The PDK used here is ASAP7 with modified .lib files: the timing, capacitance and power values were changed, while the .lef, .gds and wire RC files are unchanged. All results below are for the modified .lib, and differ from what the original PDK gives.

===== src/rtl/seg_pkg.sv =====
`default_nettype none
// ============================================================================
// Module   : seg_pkg
// Purpose  : Seven-segment pattern constants and output-bus layout shared by
//            the scan controller and its hex decoder.
// Revision : 1.0 - initial release
// ============================================================================
package seg_pkg;

    // SEG_DATA is {dp, g, f, e, d, c, b, a}
    localparam int SEG_DATA_W = 8;
    localparam int SEG_DP_BIT = 7;

    // Segment patterns, bit order {g,f,e,d,c,b,a}, active-high
    localparam logic [6:0] SEG_0     = 7'h3F;
    localparam logic [6:0] SEG_1     = 7'h06;
    localparam logic [6:0] SEG_2     = 7'h5B;
    localparam logic [6:0] SEG_3     = 7'h4F;
    localparam logic [6:0] SEG_4     = 7'h66;
    localparam logic [6:0] SEG_5     = 7'h6D;
    localparam logic [6:0] SEG_6     = 7'h7D;
    localparam logic [6:0] SEG_7     = 7'h07;
    localparam logic [6:0] SEG_8     = 7'h7F;
    localparam logic [6:0] SEG_9     = 7'h6F;
    localparam logic [6:0] SEG_A     = 7'h77;
    localparam logic [6:0] SEG_B     = 7'h7C;
    localparam logic [6:0] SEG_C     = 7'h39;
    localparam logic [6:0] SEG_D     = 7'h5E;
    localparam logic [6:0] SEG_E     = 7'h79;
    localparam logic [6:0] SEG_F     = 7'h71;
    localparam logic [6:0] SEG_BLANK = 7'h00;

endpackage
`default_nettype wire


===== src/rtl/seg7_hex_decode.sv =====
`default_nettype none
// ============================================================================
// Module   : seg7_hex_decode
// Purpose  : Combinational 4-bit hex value to 7-segment pattern {g..a}.
// Revision : 1.0 - initial release
// ============================================================================
module seg7_hex_decode
    import seg_pkg::*;
(
    input  logic [3:0] value,
    output logic [6:0] pattern
);

    // Hex glyph lookup; lower-case b and d keep them distinct from 8 and 0
    always_comb begin
        pattern = SEG_BLANK;
        case (value)
            4'h0: pattern = SEG_0;
            4'h1: pattern = SEG_1;
            4'h2: pattern = SEG_2;
            4'h3: pattern = SEG_3;
            4'h4: pattern = SEG_4;
            4'h5: pattern = SEG_5;
            4'h6: pattern = SEG_6;
            4'h7: pattern = SEG_7;
            4'h8: pattern = SEG_8;
            4'h9: pattern = SEG_9;
            4'hA: pattern = SEG_A;
            4'hB: pattern = SEG_B;
            4'hC: pattern = SEG_C;
            4'hD: pattern = SEG_D;
            4'hE: pattern = SEG_E;
            4'hF: pattern = SEG_F;
            default: pattern = SEG_BLANK;
        endcase
    end

endmodule
`default_nettype wire


===== src/rtl/seg_scan_ctrl.sv =====
`default_nettype none
// ============================================================================
// Module   : seg_scan_ctrl
// Purpose  : Time-multiplexed scan controller for a common-select 7-segment
//            display. Double-buffered frame (shadow/active) committed only at
//            a frame boundary so the visible image never tears.
// Revision : 1.0 - initial release
// ============================================================================
module seg_scan_ctrl
    import seg_pkg::*;
#(
    parameter int NUM_DIGITS   = 5,
    parameter int REFRESH_DIV  = 50000,
    parameter int BLANK_CYCLES = 16
) (
    input  logic                  clk,
    input  logic                  rst_n,
    input  logic                  en,
    input  logic                  wr_en,
    input  logic [2:0]            wr_addr,
    input  logic [3:0]            wr_data,
    input  logic                  wr_dp,
    input  logic                  commit_req,
    output logic                  commit_ack,
    input  logic [NUM_DIGITS-1:0] blank_mask,
    output logic [NUM_DIGITS-1:0] SEG_SEL,
    output logic [SEG_DATA_W-1:0] SEG_DATA
);

    localparam int PW = (REFRESH_DIV > 1) ? $clog2(REFRESH_DIV) : 1;
    localparam int IW = (NUM_DIGITS  > 1) ? $clog2(NUM_DIGITS)  : 1;

    localparam logic [PW-1:0]         PRESC_LAST  = PW'(REFRESH_DIV - 1);
    localparam logic [PW-1:0]         PRESC_BLANK = PW'(BLANK_CYCLES);
    localparam logic [IW-1:0]         IDX_LAST    = IW'(NUM_DIGITS - 1);
    localparam logic [NUM_DIGITS-1:0] SEL_ONE     = NUM_DIGITS'(1);

    logic [PW-1:0]         r_presc;
    logic [IW-1:0]         r_idx;
    logic [3:0]            r_shadow_val [NUM_DIGITS];
    logic [NUM_DIGITS-1:0] r_shadow_dp;
    logic [3:0]            r_active_val [NUM_DIGITS];
    logic [NUM_DIGITS-1:0] r_active_dp;
    logic                  r_pending;

    logic                  w_tc;
    logic                  w_boundary;
    logic                  w_xfer;
    logic                  w_wr_ok;
    logic                  w_dark;
    logic [3:0]            w_cur_val;
    logic                  w_cur_dp;
    logic [6:0]            w_pattern;

    // Slot/frame timing and the transfer decision; while disabled there is
    // no frame to wait for, so a pending commit transfers immediately
    always_comb begin
        w_tc       = en && (r_presc == PRESC_LAST);
        w_boundary = w_tc && (r_idx == IDX_LAST);
        w_xfer     = r_pending && (en ? w_boundary : 1'b1);
        w_wr_ok    = wr_en && (int'(wr_addr) < NUM_DIGITS);
        w_cur_val  = r_active_val[r_idx];
        w_cur_dp   = r_active_dp[r_idx];
        w_dark     = !en || (r_presc < PRESC_BLANK) || blank_mask[r_idx];
    end

    seg7_hex_decode u_decode (
        .value   (w_cur_val),
        .pattern (w_pattern)
    );

    // Prescaler and digit index; disabling parks the scan at digit 0, slot start
    always_ff @(posedge clk or negedge rst_n) begin
        if (!rst_n) begin
            r_presc <= '0;
            r_idx   <= '0;
        end else if (!en) begin
            r_presc <= '0;
            r_idx   <= '0;
        end else if (w_tc) begin
            r_presc <= '0;
            r_idx   <= (r_idx == IDX_LAST) ? '0 : r_idx + IW'(1);
        end else begin
            r_presc <= r_presc + PW'(1);
        end
    end

    // Shadow frame: host writes land here; out-of-range addresses are dropped
    always_ff @(posedge clk or negedge rst_n) begin
        if (!rst_n) begin
            for (int i = 0; i < NUM_DIGITS; i++) begin
                r_shadow_val[i] <= '0;
            end
            r_shadow_dp <= '0;
        end else if (w_wr_ok) begin
            r_shadow_val[wr_addr] <= wr_data;
            r_shadow_dp[wr_addr]  <= wr_dp;
        end
    end

    // Active frame, pending flag and ack; the copy samples the registered
    // shadow, so a write on the transfer cycle misses this transfer
    always_ff @(posedge clk or negedge rst_n) begin
        if (!rst_n) begin
            for (int i = 0; i < NUM_DIGITS; i++) begin
                r_active_val[i] <= '0;
            end
            r_active_dp <= '0;
            r_pending   <= 1'b0;
            commit_ack  <= 1'b0;
        end else begin
            commit_ack <= w_xfer;
            if (w_xfer) begin
                for (int i = 0; i < NUM_DIGITS; i++) begin
                    r_active_val[i] <= r_shadow_val[i];
                end
                r_active_dp <= r_shadow_dp;
                r_pending   <= commit_req;
            end else if (commit_req) begin
                r_pending <= 1'b1;
            end
        end
    end

    // Registered display drive for the digit currently being scanned
    always_ff @(posedge clk or negedge rst_n) begin
        if (!rst_n) begin
            SEG_SEL  <= '0;
            SEG_DATA <= '0;
        end else if (w_dark) begin
            SEG_SEL  <= '0;
            SEG_DATA <= '0;
        end else begin
            SEG_SEL  <= SEL_ONE << r_idx;
            SEG_DATA <= {w_cur_dp, w_pattern};
        end
    end

endmodule
`default_nettype wire


===== config.mk =====
export PLATFORM = asap7
export DESIGN_NAME = seg_scan_ctrl
export DESIGN_NICKNAME = d
export VERILOG_FILES = /design/src/rtl/seg_pkg.sv /design/src/rtl/seg7_hex_decode.sv /design/src/rtl/seg_scan_ctrl.sv
export SDC_FILE = /design/constraint.sdc
export NUM_CORES = 1
export LEC_CHECK = 0
export BUFFER_PORTS_ARGS = -buffer_cell BUFx2_ASAP7_75t_R
export CORE_ASPECT_RATIO = 0.9
export CORE_MARGIN = 1
export CORE_UTILIZATION = 60
export CORNER = TC
export DETAILED_ROUTE_END_ITERATION = 12
export GPL_ROUTABILITY_DRIVEN = 0
export GPL_TIMING_DRIVEN = 0
export PLACE_DENSITY = 0.81
export SETUP_SLACK_MARGIN = 20.0
export SYNTH_ARGS = -nofsm -noshare
export SYNTH_HDL_FRONTEND = slang
export SYNTH_SLANG_ARGS = --single-unit
export TC_NLDM_LIB_FILES = /design/modified/asap7sc7p5t_AO_RVT_TT_nldm_211120.lib /design/modified/asap7sc7p5t_INVBUF_RVT_TT_nldm_220122.lib /design/modified/asap7sc7p5t_OA_RVT_TT_nldm_211120.lib /design/modified/asap7sc7p5t_SIMPLE_RVT_TT_nldm_211120.lib /design/modified/asap7sc7p5t_SEQ_RVT_TT_nldm_220123.lib

===== constraint.sdc =====
# times in ps, capacitances in fF
create_clock -name clk -period 670 [get_ports clk]
set_input_delay 134 -clock clk [delete_from_list [all_inputs] [get_ports clk]]
set_output_delay 134 -clock clk [all_outputs]
set_load 5 [all_outputs]

===== asap7_excerpts/config.mk =====
# From asap7/config.mk (excerpt)
# The design's config.mk overrides what is set with ?=.
export DONT_USE_CELLS          = *x1p*_ASAP7* *xp*_ASAP7*
export DONT_USE_CELLS          += SDF* ICG*
export MIN_ROUTING_LAYER       ?= M2
export MIN_CLK_ROUTING_LAYER   ?= M4
export MAX_ROUTING_LAYER       ?= M7

===== asap7_excerpts/tech.lef =====
# From asap7/lef/asap7_tech_1x_201209.lef (excerpt)
LAYER M1
  TYPE ROUTING ;
  DIRECTION VERTICAL ;
  PITCH 0.036 ;
  WIDTH 0.018 ;
END M1
LAYER M2
  TYPE ROUTING ;
  DIRECTION HORIZONTAL ;
  WIDTH 0.018 ;
  PITCH 0.045 0.036 ;
END M2
LAYER M3
  TYPE ROUTING ;
  DIRECTION VERTICAL ;
  PITCH 0.036 ;
  WIDTH 0.018 ;
END M3
LAYER M4
  TYPE ROUTING ;
  DIRECTION HORIZONTAL ;
  PITCH 0.048 ;
  WIDTH 0.024 ;
END M4
LAYER M5
  TYPE ROUTING ;
  DIRECTION VERTICAL ;
  PITCH 0.048 ;
  WIDTH 0.024 ;
END M5
LAYER M6
  TYPE ROUTING ;
  DIRECTION HORIZONTAL ;
  PITCH 0.064 ;
  WIDTH 0.032 ;
END M6
LAYER M7
  TYPE ROUTING ;
  DIRECTION VERTICAL ;
  PITCH 0.064 ;
  WIDTH 0.032 ;
  TYPE ROUTING ;
  DIRECTION VERTICAL ;
END M7
# From asap7/lef/asap7sc7p5t_28_R_1x_220121a.lef (excerpt)
SITE asap7sc7p5t
  CLASS CORE ;
  SIZE 0.054 BY 0.270 ;
END asap7sc7p5t

===== asap7_excerpts/setRC.tcl =====
# From asap7/setRC.tcl (excerpt)
# kohm/um and fF/um, for estimates until the routed wires are extracted.
set_layer_rc -layer M2 -resistance 4.62311E-02 -capacitance 1.84542E-01
set_layer_rc -layer M3 -resistance 3.63251E-02 -capacitance 1.53955E-01
set_layer_rc -layer M4 -resistance 2.03083E-02 -capacitance 1.89434E-01
set_layer_rc -layer M5 -resistance 1.93005E-02 -capacitance 1.71593E-01
set_layer_rc -layer M6 -resistance 1.18619E-02 -capacitance 1.76146E-01
set_layer_rc -layer M7 -resistance 1.25311E-02 -capacitance 1.47030E-01
set_wire_rc -signal -resistance 3.23151E-02 -capacitance 1.73323E-01
set_wire_rc -clock -resistance 5.13971E-02 -capacitance 1.44549E-01

===== asap7_excerpts/modified/cells.lib =====
/* modified .lib: these are not the original PDK's values */
/* Excerpt of the modified library that the flow read. Cells: for some kinds of gate, the type with
   the most total area after synthesis of run 1. Some cells of the worst setup path after layout of
   run 1 are included. Delay tables are given for some arcs of that path, cut to the rows and
   columns near its slews and loads. Of an arc's conditions, only those that set its delay on the
   path are kept. Further tables are examples, with their first few index points only. All files
   have the units and conditions of the first. Everything else is left out. */
/* /design/modified/asap7sc7p5t_AO_RVT_TT_nldm_211120.lib (modified) */
library (asap7sc7p5t_AO_RVT_TT_nldm_211120) {
  delay_model : table_lookup;
  capacitive_load_unit (1,ff);
  leakage_power_unit : "1pW";
  time_unit : "1ps";
  voltage_unit : "1V";
  nom_voltage : 0.7;
  lu_table_template (delay_template_7x7_x1) {
    variable_1 : input_net_transition;
    variable_2 : total_output_net_capacitance;
  }
  cell (AOI21x1_ASAP7_75t_R) {
    area : 0.11664;
    leakage_power () {
      value : 112.994;
    }
    pin (Y) {
      direction : output;
      function : "(!A1 * !B) + (!A2 * !B)";
      max_capacitance : 23.04;
      timing () {
        related_pin : "A1";
        timing_sense : negative_unate;
        timing_type : combinational;
        cell_rise (delay_template_7x7_x1) {
          index_1 ("5, 10, 20");
          index_2 ("0.36, 0.72");
          values ( \
            "15.2966, 18.1573", \
            "17.6315, 20.465", \
            "21.1153, 24.5263" \
          );
        }
      }
    }
    pin (A1) {
      direction : input;
      capacitance : 0.845515;
    }
    pin (A2) {
      direction : input;
      capacitance : 0.7321;
    }
    pin (B) {
      direction : input;
      capacitance : 0.862121;
    }
  }
}
/* /design/modified/asap7sc7p5t_INVBUF_RVT_TT_nldm_220122.lib (modified) */
library (asap7sc7p5t_INVBUF_RVT_TT_nldm_211120) {
  lu_table_template (delay_template_7x7_x1) {
    variable_1 : input_net_transition;
    variable_2 : total_output_net_capacitance;
  }
  cell (BUFx2_ASAP7_75t_R) {
    area : 0.0729;
    leakage_power () {
      value : 169.168;
    }
    pin (Y) {
      direction : output;
      function : "A";
      max_capacitance : 92.16;
      timing () {
        related_pin : "A";
        timing_sense : positive_unate;
        timing_type : combinational;
        cell_rise (delay_template_7x7_x1) {
          index_1 ("5, 10");
          index_2 ("1.44, 2.88, 5.76");
          values ( \
            "24.8517, 29.7173, 38.4852", \
            "27.4604, 32.2238, 41.1523" \
          );
        }
      }
    }
    pin (A) {
      direction : input;
      capacitance : 0.357967;
    }
  }
  cell (INVx1_ASAP7_75t_R) {
    area : 0.04374;
    leakage_power () {
      value : 44.5082;
    }
    pin (Y) {
      direction : output;
      function : "!A";
      max_capacitance : 46.08;
      timing () {
        related_pin : "A";
        timing_sense : negative_unate;
        timing_type : combinational;
        cell_rise (delay_template_7x7_x1) {
          index_1 ("5, 10");
          index_2 ("0.72, 1.44");
          values ( \
            "7.59787, 10.8254", \
            "9.5693, 12.7775" \
          );
        }
      }
    }
    pin (A) {
      direction : input;
      capacitance : 0.526939;
    }
  }
}
/* /design/modified/asap7sc7p5t_OA_RVT_TT_nldm_211120.lib (modified) */
library (asap7sc7p5t_OA_RVT_TT_nldm_211120) {
  lu_table_template (delay_template_7x7_x1) {
    variable_1 : input_net_transition;
    variable_2 : total_output_net_capacitance;
  }
  cell (OA21x2_ASAP7_75t_R) {
    area : 0.10206;
    leakage_power () {
      value : 147.592;
    }
    pin (Y) {
      direction : output;
      function : "(A1 * B) + (A2 * B)";
      max_capacitance : 92.16;
      timing () {
        related_pin : "A1";
        timing_sense : positive_unate;
        timing_type : combinational;
        cell_rise (delay_template_7x7_x1) {
          index_1 ("5, 10");
          index_2 ("1.44, 2.88");
          values ( \
            "31.1317, 36.5748", \
            "33.3764, 38.8158" \
          );
        }
      }
    }
    pin (A1) {
      direction : input;
      capacitance : 0.560231;
    }
    pin (A2) {
      direction : input;
      capacitance : 0.59074;
    }
    pin (B) {
      direction : input;
      capacitance : 0.578381;
    }
  }
}
/* /design/modified/asap7sc7p5t_SIMPLE_RVT_TT_nldm_211120.lib (modified) */
library (asap7sc7p5t_SIMPLE_RVT_TT_nldm_211120) {
  lu_table_template (delay_template_7x7_x1) {
    variable_1 : input_net_transition;
    variable_2 : total_output_net_capacitance;
  }
  power_lut_template (power_template_7x7_x1) {
    variable_1 : input_transition_time;
    variable_2 : total_output_net_capacitance;
  }
  cell (AND2x2_ASAP7_75t_R) {
    area : 0.08748;
    leakage_power () {
      value : 134.807;
    }
    pin (Y) {
      direction : output;
      function : "(A * B)";
      max_capacitance : 92.16;
      timing () {
        related_pin : "B";
        timing_sense : positive_unate;
        timing_type : combinational;
        cell_rise (delay_template_7x7_x1) {
          index_1 ("5, 10, 20");
          index_2 ("1.44, 2.88");
          values ( \
            "20.5506, 24.3797", \
            "22.3045, 26.1262", \
            "25.5355, 29.329" \
          );
        }
      }
      internal_power () {
        related_pin : "B";
        rise_power (power_template_7x7_x1) {
          index_1 ("5, 10");
          index_2 ("1.44, 2.88");
          values ( \
            "0.161089, 0.168382", \
            "0.157978, 0.165191" \
          );
        }
      }
    }
    pin (A) {
      direction : input;
      capacitance : 0.376994;
    }
    pin (B) {
      direction : input;
      capacitance : 0.410531;
    }
  }
  cell (NAND2x1_ASAP7_75t_R) {
    area : 0.08748;
    leakage_power () {
      value : 110.395;
    }
    pin (Y) {
      direction : output;
      function : "(!A) + (!B)";
      max_capacitance : 46.08;
      timing () {
        related_pin : "A";
        timing_sense : negative_unate;
        timing_type : combinational;
        cell_rise (delay_template_7x7_x1) {
          index_1 ("5, 10");
          index_2 ("0.72, 1.44");
          values ( \
            "17.5373, 22.5468", \
            "20.4363, 25.6103" \
          );
        }
      }
      internal_power () {
        related_pin : "B";
        rise_power (power_template_7x7_x1) {
          index_1 ("5, 10");
          index_2 ("0.72, 1.44, 2.88");
          values ( \
            "0.145421, 0.151206, 0.155891", \
            "0.1397, 0.144233, 0.149475" \
          );
        }
      }
    }
    pin (A) {
      direction : input;
      capacitance : 0.693128;
    }
    pin (B) {
      direction : input;
      capacitance : 0.693232;
    }
  }
  cell (NOR2x1_ASAP7_75t_R) {
    area : 0.08748;
    leakage_power () {
      value : 105.861;
    }
    pin (Y) {
      direction : output;
      function : "(!A * !B)";
      max_capacitance : 46.08;
      timing () {
        related_pin : "A";
        timing_sense : negative_unate;
        timing_type : combinational;
        cell_rise (delay_template_7x7_x1) {
          index_1 ("5, 10, 20");
          index_2 ("0.72, 1.44");
          values ( \
            "10.9205, 14.2217", \
            "12.6897, 16.017", \
            "15.4987, 19.2011" \
          );
        }
      }
    }
    pin (A) {
      direction : input;
      capacitance : 1.0314;
    }
    pin (B) {
      direction : input;
      capacitance : 1.0477;
    }
  }
  cell (OR3x1_ASAP7_75t_R) {
    area : 0.08748;
    leakage_power () {
      value : 151.143;
    }
    pin (Y) {
      direction : output;
      function : "(A) + (B) + (C)";
      max_capacitance : 46.08;
      timing () {
        related_pin : "A";
        timing_sense : positive_unate;
        timing_type : combinational;
        cell_fall (delay_template_7x7_x1) {
          index_1 ("40, 80");
          index_2 ("1.44, 2.88, 5.76");
          values ( \
            "67.1174, 77.4588, 95.2455", \
            "81.3993, 92.0331, 110.485" \
          );
        }
      }
    }
    pin (A) {
      direction : input;
      capacitance : 0.425886;
    }
    pin (B) {
      direction : input;
      capacitance : 0.398205;
    }
    pin (C) {
      direction : input;
      capacitance : 0.398411;
    }
  }
  cell (OR4x1_ASAP7_75t_R) {
    area : 0.10206;
    pin (Y) {
      direction : output;
      function : "(A) + (B) + (C) + (D)";
      max_capacitance : 46.08;
      timing () {
        related_pin : "B";
        timing_sense : positive_unate;
        timing_type : combinational;
        cell_fall (delay_template_7x7_x1) {
          index_1 ("20, 40, 80, 160");
          index_2 ("0.72, 1.44, 2.88");
          values ( \
            "64.9378, 71.9753, 83.3836", \
            "72.966, 79.9798, 91.4582", \
            "85.4445, 92.8347, 104.647", \
            "104.9, 112.594, 124.88" \
          );
        }
      }
      timing () {
        related_pin : "D";
        timing_sense : positive_unate;
        timing_type : combinational;
        cell_fall (delay_template_7x7_x1) {
          index_1 ("20, 40");
          index_2 ("0.72, 1.44, 2.88, 5.76");
          values ( \
            "68.4198, 75.4766, 86.8898, 105.998", \
            "74.3229, 81.3591, 92.7145, 111.817" \
          );
        }
      }
    }
    pin (A) {
      direction : input;
      capacitance : 0.429246;
    }
    pin (B) {
      direction : input;
      capacitance : 0.397336;
    }
    pin (C) {
      direction : input;
      capacitance : 0.394399;
    }
    pin (D) {
      direction : input;
      capacitance : 0.408407;
    }
  }
  cell (TIEHIx1_ASAP7_75t_R) {
    area : 0.04374;
    leakage_power () {
      value : 1.15742;
    }
    pin (H) {
      direction : output;
      function : "1";
    }
  }
  cell (XNOR2x2_ASAP7_75t_R) {
    area : 0.16038;
    leakage_power () {
      value : 184.499;
    }
    pin (Y) {
      direction : output;
      function : "(A * B) + (!A * !B)";
      max_capacitance : 92.16;
    }
    pin (A) {
      direction : input;
      capacitance : 0.700312;
    }
    pin (B) {
      direction : input;
      capacitance : 0.677051;
    }
  }
  cell (XOR2x2_ASAP7_75t_R) {
    area : 0.16038;
    pin (Y) {
      direction : output;
      function : "(A * !B) + (!A * B)";
      max_capacitance : 92.16;
      timing () {
        related_pin : "B";
        timing_sense : negative_unate;
        timing_type : combinational;
        when : "A";
        cell_rise (delay_template_7x7_x1) {
          index_1 ("20, 40");
          index_2 ("1.44, 2.88");
          values ( \
            "69.0631, 75.999", \
            "79.8167, 86.873" \
          );
        }
      }
    }
    pin (A) {
      direction : input;
      capacitance : 0.663003;
    }
    pin (B) {
      direction : input;
      capacitance : 0.699862;
    }
  }
}
/* /design/modified/asap7sc7p5t_SEQ_RVT_TT_nldm_220123.lib (modified) */
library (asap7sc7p5t_SEQ_RVT_TT_nldm_220123) {
  lu_table_template (delay_template_7x7) {
    variable_1 : input_net_transition;
    variable_2 : total_output_net_capacitance;
  }
  power_lut_template (passive_power_template_7x1) {
    variable_1 : input_transition_time;
  }
  cell (DFFASRHQNx1_ASAP7_75t_R) {
    area : 0.37908;
    leakage_power () {
      value : 340.495;
    }
    pin (QN) {
      direction : output;
      function : "IQN";
      max_capacitance : 46.08;
      timing () {
        related_pin : "CLK";
        timing_sense : non_unate;
        timing_type : rising_edge;
        cell_fall (delay_template_7x7) {
          index_1 ("40, 80");
          index_2 ("1.44, 2.88, 5.76");
          values ( \
            "117.099, 132.556, 155.396", \
            "131.07, 146.531, 169.378" \
          );
        }
      }
    }
    pin (CLK) {
      direction : input;
      capacitance : 0.421238;
      internal_power () {
        when : "(!D * !RESETN * !SETN * !QN)";
        rise_power (passive_power_template_7x1) {
          index_1 ("5, 10, 20");
          values ( \
            "0.242983, 0.240338, 0.235897" \
          );
        }
      }
    }
    pin (D) {
      direction : input;
      capacitance : 0.511128;
    }
    pin (RESETN) {
      direction : input;
      capacitance : 0.673209;
    }
    pin (SETN) {
      direction : input;
      capacitance : 0.9823;
    }
    ff (IQN,IQNN) {
      clear : "!SETN";
      clocked_on : "CLK";
      next_state : "!D";
      preset : "!RESETN";
    }
  }
}

Results with the modified .lib:
== The excerpt's cells in the synthesized netlist of run 1 ==
Cells by type
  DFFASRHQNx1: count 84, total area 31.843 um2
  NAND2x1: count 51, total area 4.461 um2
  AND2x2: count 33, total area 2.887 um2
  OA21x2: count 26, total area 2.654 um2
  AOI21x1: count 21, total area 2.449 um2
  BUFx2: count 32, total area 2.333 um2
  INVx1: count 36, total area 1.575 um2
  OR3x1: count 17, total area 1.487 um2
  NOR2x1: count 15, total area 1.312 um2
  OR4x1: count 4, total area 0.408 um2
  XNOR2x2: count 2, total area 0.321 um2
  XOR2x2: count 2, total area 0.321 um2
  TIEHIx1: count 1, total area 0.044 um2
  types not in the excerpt (13): count 79, total area 8.340 um2
  all cells: count 403, total area 60.434 um2

== Worst setup path after layout of run 1, arc by arc ==
Loads are pin plus wire capacitance. Wire resistance can move a delay away from a plain table lookup.
Start of the path
  path type: register to register
  clock arrival at the launching flip-flop: 91.1 ps
Arcs
  DFFASRHQNx1: timing arc CLK->QN, transitions rise->fall, wire delay to the input 0.0 ps, input slew 56.1 ps, fanout 2, load 1.70 fF, cell delay 125.4 ps, arrival at the output 216.5 ps
  OR5x1: timing arc E->Y, transitions fall->fall, wire delay to the input 0.1 ps, input slew 50.7 ps, fanout 3, load 2.30 fF, cell delay 107.0 ps, arrival at the output 323.6 ps
  OR4x1: timing arc B->Y, transitions fall->fall, wire delay to the input 0.1 ps, input slew 49.4 ps, fanout 2, load 1.73 fF, cell delay 85.3 ps, arrival at the output 409.1 ps
  OR4x1: timing arc D->Y, transitions fall->fall, wire delay to the input 0.1 ps, input slew 38.8 ps, fanout 3, load 2.05 fF, cell delay 85.8 ps, arrival at the output 494.9 ps
  OR3x1: timing arc A->Y, transitions fall->fall, wire delay to the input 0.1 ps, input slew 43.5 ps, fanout 3, load 1.78 fF, cell delay 70.8 ps, arrival at the output 565.8 ps
  OR2x2: timing arc A->Y, transitions fall->fall, wire delay to the input 0.1 ps, input slew 35.2 ps, fanout 4, load 3.17 fF, cell delay 60.0 ps, arrival at the output 626.0 ps
  XOR2x2: timing arc B->Y, transitions fall->rise, wire delay to the input 0.6 ps, input slew 31.7 ps, fanout 1, load 0.46 fF, cell delay 70.6 ps, arrival at the output 697.2 ps
  AND2x2: timing arc B->Y, transitions rise->rise, wire delay to the input 0.0 ps, input slew 18.1 ps, fanout 1, load 0.54 fF, cell delay 22.6 ps, arrival at the output 719.8 ps
End of the path
  data arrival time: 719.8 ps
  data required time: 739.1 ps
  path slack: 19.3 ps

Results with the modified .lib:
==> results of run 1 <==
[worst reg2reg max path, stage by stage (launching register included)]
cell	delay [ps]
DFFASRHQNx1	125
OR5x1	107
OR4x1	85
OR4x1	86
OR3x1	71
OR2x2	60
XOR2x2	71
AND2x2	23
[kinds of logic after synthesis]
family | after synthesis | share of synthesized area [%]
compound gates | 92 | 17.0
simple gates | 154 | 22.7
xor+xnor | 4 | 1.06
other cells | 1 | 0.0724
flops | 84 | 52.7
buf+inv | 68 | 6.47
[worst min-delay path by stage]
stage,startpoint,to,cells after the start
3_5_place_dp,r_active_val[3]$_DFFE_PN0P_,r_active_val[3]$_DFFE_PN0P_,1
5_1_grt,rst_n,r_presc[12]$_DFF_PN0_,1
2_1_floorplan,r_active_dp[4]$_DFFE_PN0P_,r_active_dp[4]$_DFFE_PN0P_,1
6_report,rst_n,r_presc[12]$_DFF_PN0_,1
3_3_place_gp,r_active_val[3]$_DFFE_PN0P_,r_active_val[3]$_DFFE_PN0P_,1
4_1_cts,rst_n,r_presc[12]$_DFF_PN0_,1
[through the flow]
stage                     area, µm²  setup TNS, ps  worst slack, ps  instances  power, W
final                          73.0              0             19.3        614  0.000308
after detailed placement       68.9          -7.86            -7.86        586  0.000215
after global routing           73.0              0             4.68        614  0.000318
after global placement         68.2              0           0.0537        584  0.000213
after CTS                      72.1              0             19.1        608  0.000308
after floorplan                64.1              0             27.1        486  0.000202
[layer usage]
metal | routed length (µm) | vias to the layer above | track usage, %
M1 | - | 1519 | -
M2 | 389 | 2258 | 21.2
M3 | 497 | 228 | 16.8
M4 | 96 | 21 | 2.40
M5 | 18 | 0 | 1.91
M6 | 0 | 0 | 0
M7 | 0 | - | 0
[cell usage in the layout (no fill, tap or decap), types with 4 or more instances in the layout]
cell type,instances
BUFx6f,12
AOI21x1,21
BUFx2,68
AND2x2,33
OA211x2,15
OR3x1,17
OR2x2,7
DFFASRHQNx1,84
TIEHIx1,84
OR4x1,4
NAND2x1,51
AND3x1,20
NOR2x1,15
OA21x2,26
AO21x1,19
INVx1,36
[registers in the layout, summed over array words and instances, names as in the netlist]
register      flops
SEG_SEL           5
r_shadow_val     20
SEG_DATA          8
r_active_val     20
r_presc          16
r_pending         1
r_idx             3
r_active_dp       5
r_shadow_dp       5
commit_ack        1
[where the power goes]
group	internal [W]	switching, W
Combinational	0.0000405	0.0000324
Clock	0.0000503	0.0000439
Sequential	0.000127	0.0000133
Total	0.000218	0.0000896
[cell type report]
| type | count | area, µm² |
|---|---|---|
| inverters | 36 | 1.57 |
| tie cells | 84 | 3.67 |
| plain buffers | 32 | 2.39 |
| flip-flops and latches | 84 | 31.8 |
| clock inverters | 1 | 0.0875 |
| multi-input cells | 250 | 24.6 |
| clock buffers | 15 | 2.23 |
| well taps | 68 | 1.98 |
| fillers | 488 | 23.6 |
| repair buffers | 44 | 4.59 |
[timing repair]
action,CTS,global route
hold buffers,0,0
setup buffers,6,6
resized for setup,2,1
setup endpoints to repair,12,14
pin swaps,3,6
==> flow_summary.yaml, run 1 <==
final_layout:
  drive_above_1_share_pct: 32.6
  fin_nets: 559
  fin_util_pct: 75.5
  area_growth_pct: 20.8
  num_antenna_cells: 0
pwr:
  ir_drop_mv: 1.80
  leakage_nw: 61.0
  powerDensity_nw_per_um2: 4210
worst_setup_path:
  cpMostUsedCell: "OR4x1"
  r2r_setup_slack_ps: 19
  critPathKind: "flop to flop"
  cp.arrival_ps: 720
  cp-end-kind: "flop"
  startpoint: "r_presc[1]$_DFF_PN0_"
  cp.required_ps: 739
  crit_end: "r_presc[14]$_DFF_PN0_"
  r2r_start: "r_presc[1]$_DFF_PN0_"
  slowest_delay_ps: 125
  critPathBufInv: 0
  cp_slowest_cell: "DFFASRHQNx1"
  cp_max_fo: 4
  regToRegEndpoint: "r_presc[14]$_DFF_PN0_"
  critPathTopFamily: "simple AND/OR/NAND/NOR gates"
  r2r.worst_path.cells: 7
  cp_cell_sequence: "OR5x1 > OR4x1 > OR4x1 > OR3x1 > OR2x2 > XOR2x2 > AND2x2"
  critPathLaunchType: "flop"
  path_depth: 7
die:
  pin_count: 32
  placementRows: 34
  core-area_um2: 96.7
  initial_core_util_pct: 62.5
  die_x_um: 12.6
  dieArea_um2: 145
  die_h_um: 11.5
route:
  wirelength_um: 1000
  vias: 4026
  first_pass_iters: 4
  ant_nets: 0
  wl_per_cell_um: 1.63
  drc: 0
  vias_per_cell: 6.56
  drtIter0Drc: 96
logic_synthesis:
  ys_ff_latch: 84
  synthTopCellsByCount: "DFFASRHQNx1, NAND2x1, INVx1, AND2x2, BUFx2"
  synth_seq_area_share_pct: 52.7
  synth_flop_cell: "DFFASRHQNx1"
  synthArstFlopShare_pct: 100
  avgSynthCellArea_um2: 0.150
  synth_top_area_share_pct: 52.7
  synth_area_leaders: "DFFASRHQNx1, NAND2x1, AND2x2, OA21x2, AOI21x1"
  syn_inst: 403
  syn_area_um2: 60.4
  yosysMostFrequentCell: "DFFASRHQNx1"
  yosysTopAreaCell: "DFFASRHQNx1"
  ys_warn_count: 1
  synth_cell_types: 26
worst_hold_path:
  min_path_type: "primary input to async pin"
clock_network:
  clkSinkCount: 84
  clk_latency_ps: 91
  htree_levels: 3
  numCtsBuffers: 9
  clkTransAtPathRegs_ps: 56
  clockBufferDepth: 2
  cts_tree: "built"
  cts_root_buffer: "BUFx2"
global_route:
  overflow: 0
  grt_max_degree: 35
  grt_usage_pct: 8.59
  grt_pass1_wl_um: 1670
  grt_pass1_vias: 3584
timing:
  fin_hold_ws_ps: 20.0
  fmax_mhz: 1540
  post-route-period-util_pct: 97.1
  grt_setup_unrepaired: "true"
  worst_pin_slew_ps: 149
  relSlewSlack_pct: 53.4
  slew_violations: 0
  fin_crit_ps: 651
  finClkSkew_ps: 10.7
  hold_violations: 0
  setup_violations: 0
placed_design:
  dp_hpwl_um: 736
  io_buffer_count: 30
run_status:
  outcome: "finished clean"
job:
  max_cap_violations: 0
Power figures use the tool's default switching activity.
==> run 2, diff against run 1 <==
Settings changed: CORE_UTILIZATION 60 to 55, CTS_BUF_LIST from default to BUFx16f_ASAP7_75t_R, PLACE_DENSITY 0.81 to 0.75.
Results with the modified .lib:
==> flow_summary.yaml, run 2 (same netlist as run 1, synthesis figures left out) <==
clock_network:
  clkTransAtPathRegs_ps: 16
  clk_latency_ps: 64
  clkSinkCount: 84
  clockBufferDepth: 2
  htree_levels: 3
  cts_root_buffer: "BUFx16f"
  cts_tree: "built"
  numCtsBuffers: 9
worst_setup_path:
  cp.arrival_ps: 686
  critPathKind: "flop to flop"
  critPathLaunchType: "flop"
  cp_slowest_cell: "DFFASRHQNx1"
  cp_max_fo: 4
  cp.required_ps: 705
  r2r_setup_slack_ps: 19
  slowest_delay_ps: 111
  critPathTopFamily: "simple AND/OR/NAND/NOR gates"
  cp_cell_sequence: "OR5x1 > OR4x1 > OR4x1 > OR3x1 > OR2x2 > XOR2x2 > AND2x2"
  cp-end-kind: "flop"
  critPathBufInv: 0
  regToRegEndpoint: "r_presc[14]$_DFF_PN0_"
  r2r_start: "r_presc[2]$_DFF_PN0_"
  cpMostUsedCell: "OR4x1"
  r2r.worst_path.cells: 7
placed_design:
  dp_hpwl_um: 750
  placed_cells: 590
  place_ws_ps: -16.0
  io_buffer_count: 30
timing:
  fmax_mhz: 1540
  post-route-period-util_pct: 97.1
  fin_crit_ps: 651
  hold_violations: 0
  timing.final.ws_setup_ps: 19.2
  grt_setup_unrepaired: "true"
  slew_violations: 0
  finClkSkew_ps: 4.01
  setup_violations: 0
  worst_pin_slew_ps: 146
  relSlewSlack_pct: 54.3
worst_hold_path:
  min_path_type: "primary input to async pin"
final_layout:
  reg_top3: "r_active_val x20, r_shadow_val x20, r_presc x16"
  area_growth_pct: 21.9
  fin_nets: 554
  final_cell_count_no_fill: 613
  final_cell_mix: "DFFASRHQNx1, TIEHIx1, BUFx2"
  num_antenna_cells: 0
  drive_above_1_share_pct: 31.6
route:
  wl_m4_um: 90
  m2_length_um: 404
  wl_m3_um: 502
  first_pass_iters: 3
  wl_per_cell_um: 1.67
  vias: 3983
  drtIter0Drc: 72
  ant_nets: 0
  wirelength_um: 1020
  vias_per_cell: 6.50
  drc: 0
die:
  die_x_um: 13.0
  placementRows: 36
  pin_count: 32
  initial_core_util_pct: 56.4
  core-area_um2: 107
  dieArea_um2: 156
  die_h_um: 11.9
job:
  max_cap_violations: 0
global_route:
  grt_max_degree: 36
  grt_pass1_wl_um: 1710
  grt_pass1_vias: 3586
  grt_usage_pct: 8.60
  overflow: 0
pwr:
  leakage_nw: 61.2
  powerDensity_nw_per_um2: 4740
  ir_drop_mv: 2.17
  finalPower_w: 0.000349
run_status:
  outcome: "finished clean"
[run 2: cell types whose count changed in the layout (fill, tap and decap cells not counted), sizes merged]
cell and delta:
BUF -10, INV +5
[run 2: through the flow]
step	hold slack [ps]	util, %	setup TNS (ps)	area (µm²)
final	64.8	68.8	0	73.7
after global routing	65.5	68.8	0	73.7
after CTS	65.6	68.4	0	73.2
after detailed placement	103	64.4	-16.0	69.0
after global placement	101	63.8	0	68.4
after floorplan	96.2	-	0	64.1
[run 2: where the power goes]
group / total (W) / internal [W] / switching (W)
sequential: 0.000142 / 0.000129 / 0.0000134
clock: 0.000134 / 0.0000813 / 0.0000532
combinational: 0.0000727 / 0.0000403 / 0.0000324
[run 2: per-layer routing]
metal  track usage, %  part of all wire [%]  up-vias
M7                  0                     0        -
M6                  0                     0        0
M5               2.77                   2.4        0
M4               2.10                   8.8       23
M3               16.5                    49      206
M2               21.2                    40     2245
M1                  -                     -     1509
[run 2: worst max-delay path by stage]
stage                    startpoint               endpoint  depth (start not counted)
6_report       r_presc[2]$_DFF_PN0_  r_presc[14]$_DFF_PN0_                          7
5_1_grt        r_presc[2]$_DFF_PN0_  r_presc[14]$_DFF_PN0_                          7
4_1_cts        r_presc[2]$_DFF_PN0_  r_presc[14]$_DFF_PN0_                          7
3_5_place_dp   r_presc[0]$_DFF_PN0_  r_presc[14]$_DFF_PN0_                          7
3_3_place_gp   r_presc[0]$_DFF_PN0_  r_presc[14]$_DFF_PN0_                          7
2_1_floorplan  r_presc[0]$_DFF_PN0_  r_presc[14]$_DFF_PN0_                          7
[run 2: what timing repair did]
| item | CTS | global route |
|---|---|---|
| hold buffers | 0 | 0 |
| gates resized for setup | 2 | 0 |
| pin swaps | 2 | 3 |
| endpoints found under the setup margin | 12 | 11 |
| hold endpoints to repair | 0 | 0 |
| setup buffers | 4 | 3 |
[run 2: cell type report]
| cell class | count | area [µm²] |
|---|---|---|
| clock buffers | 10 | 3.21 |
| multi-input cells | 250 | 24.6 |
| flip-flops and latches | 84 | 31.8 |
| inverters | 36 | 1.57 |
| tie cells | 84 | 3.67 |
| fillers | 528 | 33.4 |
| well taps | 72 | 2.10 |
| clock inverters | 6 | 0.379 |
| plain buffers | 32 | 2.38 |
| repair buffers | 39 | 3.86 |
